===== src/rtl/led_bank_scheduler.sv =====
// -----------------------------------------------------------------------------
// led_bank_scheduler
//
// Time-shares a 4-LED bank between NREQ requesters. A round-robin arbiter
// picks one pending requester, latches its 4-bit pattern and holds it on the
// LEDs for HOLD_TICKS prescaler ticks (DIVISOR clk_in cycles per tick). Then
// it returns to IDLE for at least one cycle before the next grant.
//
// Optional feature: define LED_SCHED_BLINK_EN to blink the granted pattern.
// The LEDs show the pattern and IDLE_PATTERN alternately, one tick each. The
// pattern phase comes first. busy and all timing stay the same.
//
// Ports:
//   clk_in   in   1         fabric clock, all state on its rising edge
//   rst      in   1         asynchronous, active-high reset
//   req      in   NREQ      level-sensitive request per requester
//   pattern  in   4*NREQ    pattern of requester i at bits [4i+3:4i]
//   ack      out  NREQ      one-cycle pulse to the granted requester
//   busy     out  1         high while a granted pattern is displayed
//   owner    out  log2 NREQ index of the current grantee, valid while busy
//   leds     out  4         registered LED drive
// -----------------------------------------------------------------------------
module led_bank_scheduler #(
    parameter int         NREQ         = 4,
    parameter int         DIVISOR      = 100000000,
    parameter int         HOLD_TICKS   = 3,
    parameter logic [3:0] IDLE_PATTERN = 4'b0000
) (
    input  logic                      clk_in,
    input  logic                      rst,
    input  logic [NREQ-1:0]           req,
    input  logic [4*NREQ-1:0]         pattern,
    output logic [NREQ-1:0]           ack,
    output logic                      busy,
    output logic [$clog2(NREQ)-1:0]   owner,
    output logic [3:0]                leds
);

    localparam int             OW        = $clog2(NREQ);
    localparam int             PW        = $clog2(DIVISOR);
    localparam logic [PW-1:0]  PS_LAST   = PW'(DIVISOR - 1);
    localparam logic [7:0]     TICK_LAST = 8'(HOLD_TICKS - 1);
    localparam logic [OW-1:0]  IDX_LAST  = OW'(NREQ - 1);

    typedef enum logic {
        IDLE = 1'b0,
        SHOW = 1'b1
    } state_t;

    state_t          state_q;
    state_t          state_d;

    logic [OW-1:0]   rr_ptr;
    logic [3:0]      latched;
    logic [PW-1:0]   prescaler;
    logic [7:0]      tick_cnt;

    logic [OW-1:0]   winner;
    logic [3:0]      win_pattern;
    logic [OW-1:0]   scan_ix;
    int              scan_sum;

    logic            grant;
    logic            tick;
    logic            last_tick;
    logic [3:0]      shown;

    logic [NREQ-1:0] ack_d;
    logic            busy_d;
    logic [3:0]      leds_d;

`ifdef LED_SCHED_BLINK_EN
    logic            phase;
    logic            phase_d;
`endif

    // ------------------------------------------------------------------
    // Round-robin winner. The scan runs from the highest offset down to the
    // lowest, so the last hit is the first set bit at or above rr_ptr,
    // with wrap.
    // ------------------------------------------------------------------
    always_comb begin
        // NOTE: every variable gets a default first, so no path through the
        // block leaves it unassigned. That keeps it combinational rather
        // than an inferred latch.
        winner      = '0;
        scan_ix     = '0;
        scan_sum    = 0;
        win_pattern = IDLE_PATTERN;
        for (int k = NREQ - 1; k >= 0; k--) begin
            scan_sum = int'(rr_ptr) + k;
            if (scan_sum >= NREQ) begin
                scan_sum = scan_sum - NREQ;
            end
            scan_ix = OW'(scan_sum);
            if (req[scan_ix]) begin
                winner = scan_ix;
            end
        end
        for (int i = 0; i < NREQ; i++) begin
            if (winner == OW'(i)) begin
                win_pattern = pattern[4*i +: 4];
            end
        end
    end

    assign grant     = (state_q == IDLE) && (|req);
    assign tick      = (prescaler == PS_LAST);
    assign last_tick = tick && (tick_cnt == TICK_LAST);

    // ------------------------------------------------------------------
    // State register
    // ------------------------------------------------------------------
    // NOTE: sequential state uses non-blocking assignments only. All
    // registers then update together at the edge, whatever order the
    // processes are evaluated in.
    always_ff @(posedge clk_in or posedge rst) begin
        if (rst) begin
            state_q <= IDLE;
        end else begin
            state_q <= state_d;
        end
    end

    // ------------------------------------------------------------------
    // Next-state logic
    // ------------------------------------------------------------------
    always_comb begin
        state_d = state_q;
        unique case (state_q)
            IDLE: if (|req)     state_d = SHOW;
            SHOW: if (last_tick) state_d = IDLE;
            default:             state_d = IDLE;
        endcase
    end

    // ------------------------------------------------------------------
    // Output logic. These are the next values of the registered outputs,
    // so the outputs change on the same edge as the state.
    // ------------------------------------------------------------------
    always_comb begin
        ack_d  = grant ? (NREQ'(1) << winner) : '0;
        busy_d = (state_d == SHOW);
        shown  = grant ? win_pattern : latched;
`ifdef LED_SCHED_BLINK_EN
        phase_d = phase;
        if (grant) begin
            phase_d = 1'b1;
        end else if ((state_q == SHOW) && tick) begin
            phase_d = ~phase;
        end
        leds_d = ((state_d == SHOW) && phase_d) ? shown : IDLE_PATTERN;
`else
        leds_d = (state_d == SHOW) ? shown : IDLE_PATTERN;
`endif
    end

    // ------------------------------------------------------------------
    // Datapath and output registers. Reset clears everything, so nothing
    // latched before a mid-SHOW reset survives it.
    // ------------------------------------------------------------------
    always_ff @(posedge clk_in or posedge rst) begin
        if (rst) begin
            ack       <= '0;
            busy      <= 1'b0;
            owner     <= '0;
            leds      <= IDLE_PATTERN;
            rr_ptr    <= '0;
            latched   <= '0;
            prescaler <= '0;
            tick_cnt  <= '0;
`ifdef LED_SCHED_BLINK_EN
            phase     <= 1'b0;
`endif
        end else begin
            ack  <= ack_d;
            busy <= busy_d;
            leds <= leds_d;
`ifdef LED_SCHED_BLINK_EN
            phase <= phase_d;
`endif
            if (grant) begin
                owner     <= winner;
                latched   <= win_pattern;
                rr_ptr    <= (winner == IDX_LAST) ? '0 : winner + OW'(1);
                prescaler <= '0;
                tick_cnt  <= '0;
            end else if (state_q == SHOW) begin
                if (tick) begin
                    prescaler <= '0;
                    tick_cnt  <= tick_cnt + 8'd1;
                end else begin
                    prescaler <= prescaler + PW'(1);
                end
            end
        end
    end

endmodule

===== config.mk =====
export PLATFORM = ihp-sg13g2
export DESIGN_NAME = led_bank_scheduler
export DESIGN_NICKNAME = d
export VERILOG_FILES = /design/src/rtl/led_bank_scheduler.sv
export SDC_FILE = /design/constraint.sdc
export NUM_CORES = 1
export LEC_CHECK = 0
export BUFFER_PORTS_ARGS = -buffer_cell sg13g2_buf_2
export CORE_MARGIN = 20
export CORE_UTILIZATION = 64
export CTS_BUF_LIST = sg13g2_buf_8
export DETAILED_ROUTE_END_ITERATION = 8
export PLACE_DENSITY = 0.91
export REMOVE_ABC_BUFFERS = 1
export SLEW_MARGIN = 20
export SYNTH_ARGS = -nofsm -noshare
export SYNTH_HDL_FRONTEND = slang
export SYNTH_SLANG_ARGS = --single-unit

===== constraint.sdc =====
create_clock -name clk_in -period 3.9 [get_ports clk_in]
set_input_delay 0.78 -clock clk_in [delete_from_list [all_inputs] [get_ports clk_in]]
set_output_delay 0.78 -clock clk_in [all_outputs]
set_load 0.01 [all_outputs]

==> results of run 1 <==
-- layout make-up --
cell class	count	area, µm²	area share (%)
timing repair buffer	52	435	8.14
multi-input combinational	188	2020	37.7
clock inverter	4	21.8	0.407
sequential	52	2550	47.6
inverter	21	114	2.14
clock buffer	9	212	3.97
-- flip-flops by register name, summed over array words and instances, names as in the netlist --
register and count:
latched 4, ack 4, prescaler 27, rr_ptr 2, busy 1, owner 2, tick_cnt 8, leds 4
-- worst max-delay path by stage --
stage | to | slack, ps
final | prescaler[19] | 1930
after global routing | prescaler[19] | 1850
after CTS | prescaler[19] | 1940
after detailed placement | prescaler[19] | 1760
after global placement | prescaler[19] | 1890
after floorplan | ack[0] | 2000
-- placed cells by master (no fill, tap or decap), types with 6 or more instances in the layout --
cell type  instances
xor2_1            12
o21ai_1           30
nand2_1           26
a21oi_1            8
dfrbpq_1          52
buf_1             20
mux2_1             8
buf_8              9
nor2_1            24
nor4_1             6
nand3_1           17
buf_2             32
inv_1             25
nand4_1           11
and2_1             7
-- power by group --
| group | switching, W | internal [W] |
|---|---|---|
| clock network | 0.000127 | 0.000173 |
| logic | 0.0000357 | 0.0000364 |
| registers | 0.0000121 | 0.000729 |
| total | 0.000175 | 0.000938 |
-- worst max-delay path, cell delays in order --
cell	delay [ps]
buf_2	70
nor4_1	300
or2_1	210
buf_1	190
buf_1	200
nand2_1	100
mux2_1	130
inv_1	40
-- metal layers --
metal / part of all wire [%] / global-route usage (%)
Metal5: 0.035 / 0
Metal4: 3.8 / 0.269
Metal3: 37 / 10.0
Metal2: 59 / 21.9
-- through the flow --
step	power, W	std cells	utilization (%)
finish	0.00111	326	75.3
global route	0.00114	326	75.3
CTS	0.00112	326	75.3
detailed placement	0.000819	313	72.0
global placement	0.000813	313	72.0
floorplan	0.000792	261	-
-- cells by family after synthesis --
logic type,count (synthesis)
multiplexers,12
XOR/XNOR,15
buffers and inverters,29
flip-flops,52
AO/OA/AOI/OAI,46
AND/OR/NAND/NOR,115
==> flow_summary.yaml, run 1 <==
status:
  status: "finished, final reports clean"
logic_synthesis:
  syn_area_per_cell_um2: 17.6
  synth_common_cells: "dfrbpq_1, o21ai_1, nand2_1"
  synthXorXnorAreaFrac_pct: 4.59
  yosysTopAreaCellShare_pct: 53.8
  synth_comb_area_leader: "simple AND/OR/NAND/NOR gates"
  synth_flop_cell: "dfrbpq_1"
  yosysTopAreaCell: "dfrbpq_1"
  synth_cells: 269
  synth.distinct_cells: 29
  synth_seq_cells: 52
  synthSimpleGateAreaFrac_pct: 22.3
  synth_compound_area_share_pct: 9.38
  ys_top_cells_by_area: "dfrbpq_1, o21ai_1, nand2_1"
  ys_seq_area_share_pct: 53.8
  synth_mux_area_share_pct: 6.28
  netlist_area_um2: 4740
  ys_warn_count: 1
  synthMostInstantiatedCell: "dfrbpq_1"
floorplanning:
  dieArea_um2: 15900
  die_x_um: 126
  fp-row-count: 22
  core-area_um2: 7110
  chipHeight_um: 126
  start_util_pct: 66.7
  io_pins: 33
  num_tap_cells: 0
timing:
  worst_slack_ps: 1930
  period_share_pct: 50.5
  maxSlewHeadroom_pct: 81.7
  setup_viol: 0
  rsz0062_at_grt: "no"
  slew_viol_final: 0
  drv_fanout: 0
  period_needed_ps: 1970
  fmax_ghz: 0.508
  worstMarginPinSlew_ps: 459
  worst_clock_skew_ps: 2.42
  finalHoldViolCount: 0
  whs_ps: 315
  final.setup.tns_ps: 0
routing:
  dr_wl_metal4_um: 326
  metal3_length_mm: 3.14
  via_per_inst: 6.66
  vias: 2170
  ant_nets: 0
  wirelength_metal2_mm: 5.07
  drt_iter0_drc: 149
  wl_per_cell_um: 26.2
  dr.pass1.iters: 4
  wirelength_mm: 8.54
  drc: 0
hold_path:
  hp-start: "owner[0]"
  min_path_cells: 1
  worst_hold_path.endpoint: "owner[0]"
  hp-class: "reg2reg"
worst_setup_path:
  path_max_fanout: 8
  end_kind: "flop"
  reg2reg_to: "prescaler[26]"
  arrival_ps: 2020
  rrSetupSlack_ps: 2130
  r2r_start: "prescaler[0]"
  crit_path_start: "req[2]"
  required_ps: 3960
  critical_path_class: "in2reg"
  r2r_cells: 7
  cp-start-kind: "primary input"
global_routing:
  overflow: 0
  grt_max_degree: 9
  track_usage_pct: 7.64
  antenna_found_initial: 0
  grt_pass1_wl_mm: 13.6
  grt_pass1_vias: 2167
clock_network:
  clk_pin_slew_worst_paths_ps: 30
  cts_tree: "built"
  cts_hold_buf: 0
  cts_buffer_depth: 2
  cts_setup_buffers: 0
  cts_resized: 0
  root_buffer: "buf_8"
  clock_sinks: 52
  cts-buffers-inserted: 9
  clock_latency_ps: 170
  h-tree-depth: 3
run:
  cap_violations: 0
place:
  routabilityCongestion: 0.483
  dp_hpwl_mm: 6.48
  placed_area_um2: 5110
  io_buffers: 32
  place_ws_ps: 1760
final_layout:
  post_route_cells_drive_above_1_share_pct: 13.8
  area_delta_synth_final_pct: 12.9
  fin_area_um2: 5350
  diodes: 0
  nFillCells: 284
  final_nets: 346
power:
  ir_worst_vdd_uv: 4550
  power.density_nw_per_um2: 208
  power_leakage_nw: 147
Note: power is estimated with default switching activity, not from simulation.
==> run 2, diff against run 1 <==
Settings changed: CORE_UTILIZATION 64 to 53, PLACE_DENSITY 0.91 to 0.81.
Clock period 3.9 ns to 1.8 ns, I/O delays scaled along.
==> run 2 against run 1 <==
  * Hold slack worse by 6.1 ps
  * First-iteration DRC count is 9.4% lower
  * Via count is 5.9% lower
  * Global-route usage is 1.5 points lower
==> flow_summary.yaml, run 2 (synthesis results as in run 1) <==
status:
  status: "finished, final reports clean"
clock_network:
  cts_hold_buf: 0
  clock_sinks: 52
  root_buffer: "buf_8"
  cts_tree: "built"
  cts-buffers-inserted: 9
  clock_latency_ps: 170
  clk_pin_slew_worst_paths_ps: 30
  cts_setup_buffers: 0
  cts_buffer_depth: 2
  cts_resized: 0
  h-tree-depth: 3
timing:
  period_needed_ps: 1480
  setup_viol: 0
  drv_fanout: 0
  period_share_pct: 82.2
  rsz0062_at_grt: "no"
  fmax_ghz: 0.676
  worstMarginPinSlew_ps: 379
  maxSlewHeadroom_pct: 84.9
  worst_slack_ps: 320
  slew_viol_final: 0
  worst_clock_skew_ps: 3.47
  final.setup.tns_ps: 0
  finalHoldViolCount: 0
hold_path:
  hp-class: "reg2reg"
  hp-start: "prescaler[25]"
  worst_hold_path.endpoint: "prescaler[25]"
  min_path_cells: 1
final_layout:
  mostFrequentLayoutCells: "dfrbpq_1, buf_2, o21ai_1"
  final_nets: 351
  utilization_pct: 63.3
  layout_commonest_cell: "dfrbpq_1"
  area_delta_synth_final_pct: 14.0
  regMostFlops: "prescaler"
  post_route_cells_drive_above_1_share_pct: 14.8
  largest_reg_flops: 27
  diodes: 0
  top_regs: "prescaler x27, tick_cnt x8"
  nFillCells: 427
place:
  dp_hpwl_mm: 5.96
  io_buffers: 32
  place_ws_ps: 318
  routabilityCongestion: 0.519
floorplanning:
  die_x_um: 135
  chipHeight_um: 135
  io_pins: 33
  core-area_um2: 8530
  dieArea_um2: 18100
  num_tap_cells: 0
  fp-row-count: 24
  start_util_pct: 55.5
worst_setup_path:
  arrival_ps: 1520
  r2r_cells: 7
  end_kind: "flop"
  reg2reg_to: "tick_cnt[7]"
  required_ps: 1840
  critical_path_class: "reg2reg"
  rrSetupSlack_ps: 320
  r2r_start: "prescaler[0]"
  cp-start-kind: "flop"
  path_max_fanout: 6
global_routing:
  overflow: 0
  grt_pass1_vias: 2079
  antenna_found_initial: 0
  track_usage_pct: 6.16
  grt_pass1_wl_mm: 12.5
  grt_max_degree: 9
power:
  finalPower_w: 0.00240
  power_leakage_nw: 226
  p_comb_share_pct: 6.4
  p_int_w: 0.00204
  seqPwrFrac_pct: 66.8
  switchingPower_w: 0.000367
  ir_worst_vdd_uv: 4100
  power.density_nw_per_um2: 445
  clkPwrFrac_pct: 26.8
  swShare_pct: 15.3
routing:
  wirelength_mm: 7.71
  via_per_inst: 6.17
  drc: 0
  ant_nets: 0
  dr_wl_metal4_um: 225
  wl_per_cell_um: 23.3
  wirelength_metal2_mm: 4.25
  dr.pass1.iters: 4
  drt_iter0_drc: 135
  vias: 2042
  metal3_length_mm: 3.24
run:
  cap_violations: 0
run 2: power groups by stage:
stage / clock [W] / combinational, W / sequential (W)
2_1_floorplan: 0 / 0.000100 / 0.00161
3_3_place_gp: 0 / 0.000150 / 0.00162
3_5_place_dp: 0 / 0.000155 / 0.00162
4_1_cts: 0.000659 / 0.000155 / 0.00160
5_1_grt: 0.000700 / 0.000169 / 0.00161
6_report: 0.000644 / 0.000154 / 0.00160
run 2: cell type report:
type	count	area [µm²]	area share (%)
sequential	52	2550	47.1
multi-input combinational	188	2020	37.3
timing repair buffer	57	490	9.07
clock buffer	9	212	3.93
inverter	21	114	2.12
clock inverter	4	21.8	0.403
run 2: critical path: stages, from the launching register on:
cell      delay, ps
dfrbpq_1        230
nand4_1         220
nand3b_1        210
nor4_2          180
buf_1           180
nand3_1         130
xor2_1          120
o21ai_1          80
run 2: worst max path at each step:
stage,slack (ps),from,endpoint,cells after the start
after floorplan,320,rst,ack[0],1
after global placement,360,req[0],leds[2],7
after detailed placement,320,req[0],latched[1],7
after CTS,330,prescaler[0],tick_cnt[7],7
after global routing,180,prescaler[0],tick_cnt[4],7
final,320,prescaler[0],tick_cnt[7],7
run 2: metal layers:
layer / up-vias / share of wire, % / global-route usage (%)
Metal5: - / 0 / 0
Metal4: 0 / 2.9 / 0
Metal3: 38 / 42 / 9.24
Metal2: 896 / 55 / 16.3
Metal1: 1108 / - / -
run 2: per-stage QoR:
stage,hold slack (ps),instance area (µm²),std cells
final,309,5400,331
after global routing,327,5400,331
after CTS,310,5400,331
after detailed placement,300,5170,318
after global placement,294,5170,318
after floorplan,282,4680,261
==> run 3, diff against run 2 <==
Settings changed: ABC_AREA set to 1, CORE_UTILIZATION 53 to 54, PLACE_DENSITY 0.81 to 0.82.
Clock period 1.8 ns to 1.27 ns, I/O delays scaled along.
==> run 3 against run 2 <==
  * The flow now finishes with violations (negative setup slack)
  * Clock-buffer cell count unchanged
  * Synthesized cell count up 27%
  * Clock power up 42%
  * First-iteration DRC count up 32%
  * Sequential share of layout area down 7.6 points
  * Combinational power up 120%
  * Sequential cell count unchanged
  * Critical path depth up 5
  * Non-clock buffer count up 59
  * Register-to-register slack worse by 410 ps
  * Clock skew down 2.1 ps
  * Hold slack worse by 22 ps
==> flow_summary.yaml, run 3 <==
status:
  status: "finished, violations left"
  violations: "negative setup slack"
routing:
  drc: 0
  metal3_length_mm: 3.80
  dr.pass1.iters: 4
  wl_per_cell_um: 21.3
  vias: 2684
  wirelength_mm: 9.89
  dr_wl_metal4_um: 496
  ant_nets: 0
  wirelength_metal2_mm: 5.59
  via_per_inst: 5.80
  drt_iter0_drc: 178
floorplanning:
  core-area_um2: 8670
  num_tap_cells: 0
  dieArea_um2: 18500
  io_pins: 33
  chipHeight_um: 136
  fp-row-count: 24
  die_x_um: 136
  start_util_pct: 57.4
global_routing:
  track_usage_pct: 7.33
  grt_pass1_wl_mm: 15.1
  antenna_found_initial: 0
  grt_pass1_vias: 2508
  grt_max_degree: 9
  overflow: 0
power:
  ir_worst_vdd_uv: 6830
  p_int_w: 0.00301
  power.density_nw_per_um2: 561
  p_comb_share_pct: 9.2
  switchingPower_w: 0.000609
  swShare_pct: 16.8
  power_leakage_nw: 192
  clkPwrFrac_pct: 25.3
  seqPwrFrac_pct: 65.5
place:
  routabilityCongestion: 0.541
  dp_cells: 438
  place_ws_ps: -143
  io_buffers: 32
  dp_hpwl_mm: 7.08
clock_network:
  cts_hold_buf: 0
  root_buffer: "buf_8"
  clock_sinks: 52
  clk_pin_slew_worst_paths_ps: 30
  h-tree-depth: 3
  clock_latency_ps: 170
  cts_tree: "built"
  cts_buffer_depth: 2
  cts-buffers-inserted: 9
timing:
  finalHoldViolCount: 0
  period_share_pct: 107
  period_needed_ps: 1360
  maxSlewHeadroom_pct: 91.9
  worstMarginPinSlew_ps: 202
  worst_slack_ps: -93.6
  rsz0062_at_grt: "yes"
  slew_viol_final: 0
  setup_viol: 19
  worst_clock_skew_ps: 1.41
  drv_fanout: 0
  fmax_ghz: 0.733
worst_setup_path:
  required_ps: 1310
  cp_slowest_cell: "dfrbpq_2"
  r2r_cells: 12
  path_max_fanout: 8
  r2r_start: "rr_ptr[0]"
  path_common_cell: "nand2_1"
  max_stage_delay_ps: 220
  arrival_ps: 1400
  crit_path_start: "rr_ptr[0]"
  crit_cells: 12
  cp-start-kind: "flop"
  path_cells: "buf_1 -> xor2_1 -> nor2_1 -> inv_1 -> nand2_1 -> nand2_1 -> nand2b_2 -> buf_2 -> nand4_1 -> nand3_1 -> nor2b_1 -> nor3_1"
  critical_path_class: "reg2reg"
  end_kind: "flop"
  path_buf_inv: 3
  crit_family: "simple AND/OR/NAND/NOR gates"
logic_synthesis:
  synth_mux_area_share_pct: 0
  synth_comb_area_leader: "simple AND/OR/NAND/NOR gates"
  synthSimpleGateAreaFrac_pct: 30.0
  syn_area_per_cell_um2: 14.5
  synth_cells: 342
  synth_compound_area_share_pct: 10.2
  synthXorXnorAreaFrac_pct: 1.17
  synthMostInstantiatedCell: "dfrbpq_1"
  synth_common_cells: "dfrbpq_1, nand2_1, inv_1"
  ys_warn_count: 1
  yosysTopAreaCell: "dfrbpq_1"
  ys_top_cells_by_area: "dfrbpq_1, nand2_1, nor2_1"
  ys_seq_area_share_pct: 51.2
  synth_flop_cell: "dfrbpq_1"
  yosysTopAreaCellShare_pct: 51.2
  netlist_area_um2: 4970
  synth.distinct_cells: 29
  synth_seq_cells: 52
final_layout:
  mostFrequentLayoutCells: "buf_1, dfrbpq_1, buf_2"
  layout_commonest_cell: "buf_1"
  layoutNonFillerInstCount: 463
  area_delta_synth_final_pct: 29.8
  diodes: 0
  nFillCells: 348
  top_regs: "prescaler x27, tick_cnt x8"
  final_nets: 483
  regMostFlops: "prescaler"
  largest_reg_flops: 27
  post_route_cells_drive_above_1_share_pct: 29.4
hold_path:
  hp-start: "tick_cnt[3]"
  hp-class: "reg2reg"
  min_path_cells: 2
run:
  cap_violations: 0
[run 3: kinds of logic (layout without fill, tap and decap cells)]
kind of cell	Yosys count	after routing
flops	52	52
xor+xnor	4	4
compound gates	54	54
simple gates	175	175
buf+inv	57	178
[run 3: repair_timing]
item | in CTS | in global routing
pin swaps | 9 | 11
endpoints found under the setup margin | 34 | 41
setup buffers | 6 | 9
resized for setup | 20 | 56
[run 3: per-stage QoR]
stage / TNS, ps / hold WS, ps / utilization [%] / area [µm²] / power, W
global placement: -260 / 274 / 66.5 / 5760 / 0.00266
CTS: -368 / 294 / 70.6 / 6120 / 0.00361
floorplan: -13880 / 261 / - / 4880 / 0.00254
detailed placement: -1690 / 276 / 66.5 / 5760 / 0.00268
finish: -986 / 286 / 74.5 / 6450 / 0.00362
global route: -4030 / 304 / 74.5 / 6450 / 0.00374
[run 3: path summary, 6_finish.rpt]
| kind | slack (ps) | end |
|---|---|---|
| max in group asynchronous | 550 | prescaler[10] |
| min reg2reg | 290 | tick_cnt[3] |
| max | -90 | leds[1] |
| min | 290 | tick_cnt[3] |
| max reg2reg | -90 | leds[1] |
| min in group asynchronous | 420 | prescaler[22] |
[run 3: cell type report]
| class | count | area, µm² | area share, % |
|---|---|---|---|
| Clock buffer | 9 | 212 | 3.29 |
| Inverter | 49 | 292 | 4.53 |
| Timing Repair Buffer | 116 | 1100 | 17.0 |
| Clock inverter | 4 | 21.8 | 0.337 |
| Multi-Input combinational cell | 233 | 2270 | 35.2 |
| Sequential cell | 52 | 2550 | 39.6 |
[run 3: worst reg2reg max path: stages (launching register included)]
cell and delay, ps:
dfrbpq_2 220, buf_1 90, xor2_1 100, nor2_1 110, inv_1 50, nand2_1 60, nand2_1 90, nand2b_2 70
buf_2 120, nand4_1 130, nand3_1 70, nor2b_1 50, nor3_1 80
[run 3: per-layer routing]
metal	global-route usage, %	up-vias	part of all wire [%]
Metal2	19.8	1202	57
Metal3	10.5	84	38
Metal1	-	1398	-
Metal5	0	-	0
Metal4	0.155	0	5.0
[run 3: power by group through the flow]
stage	Sequential (W)	Clock [W]	Combinational (W)
global route	0.00238	0.000990	0.000373
detailed placement	0.00238	0	0.000295
finish	0.00237	0.000916	0.000332
floorplan	0.00239	0	0.000158
CTS	0.00237	0.000933	0.000309
global placement	0.00238	0	0.000277
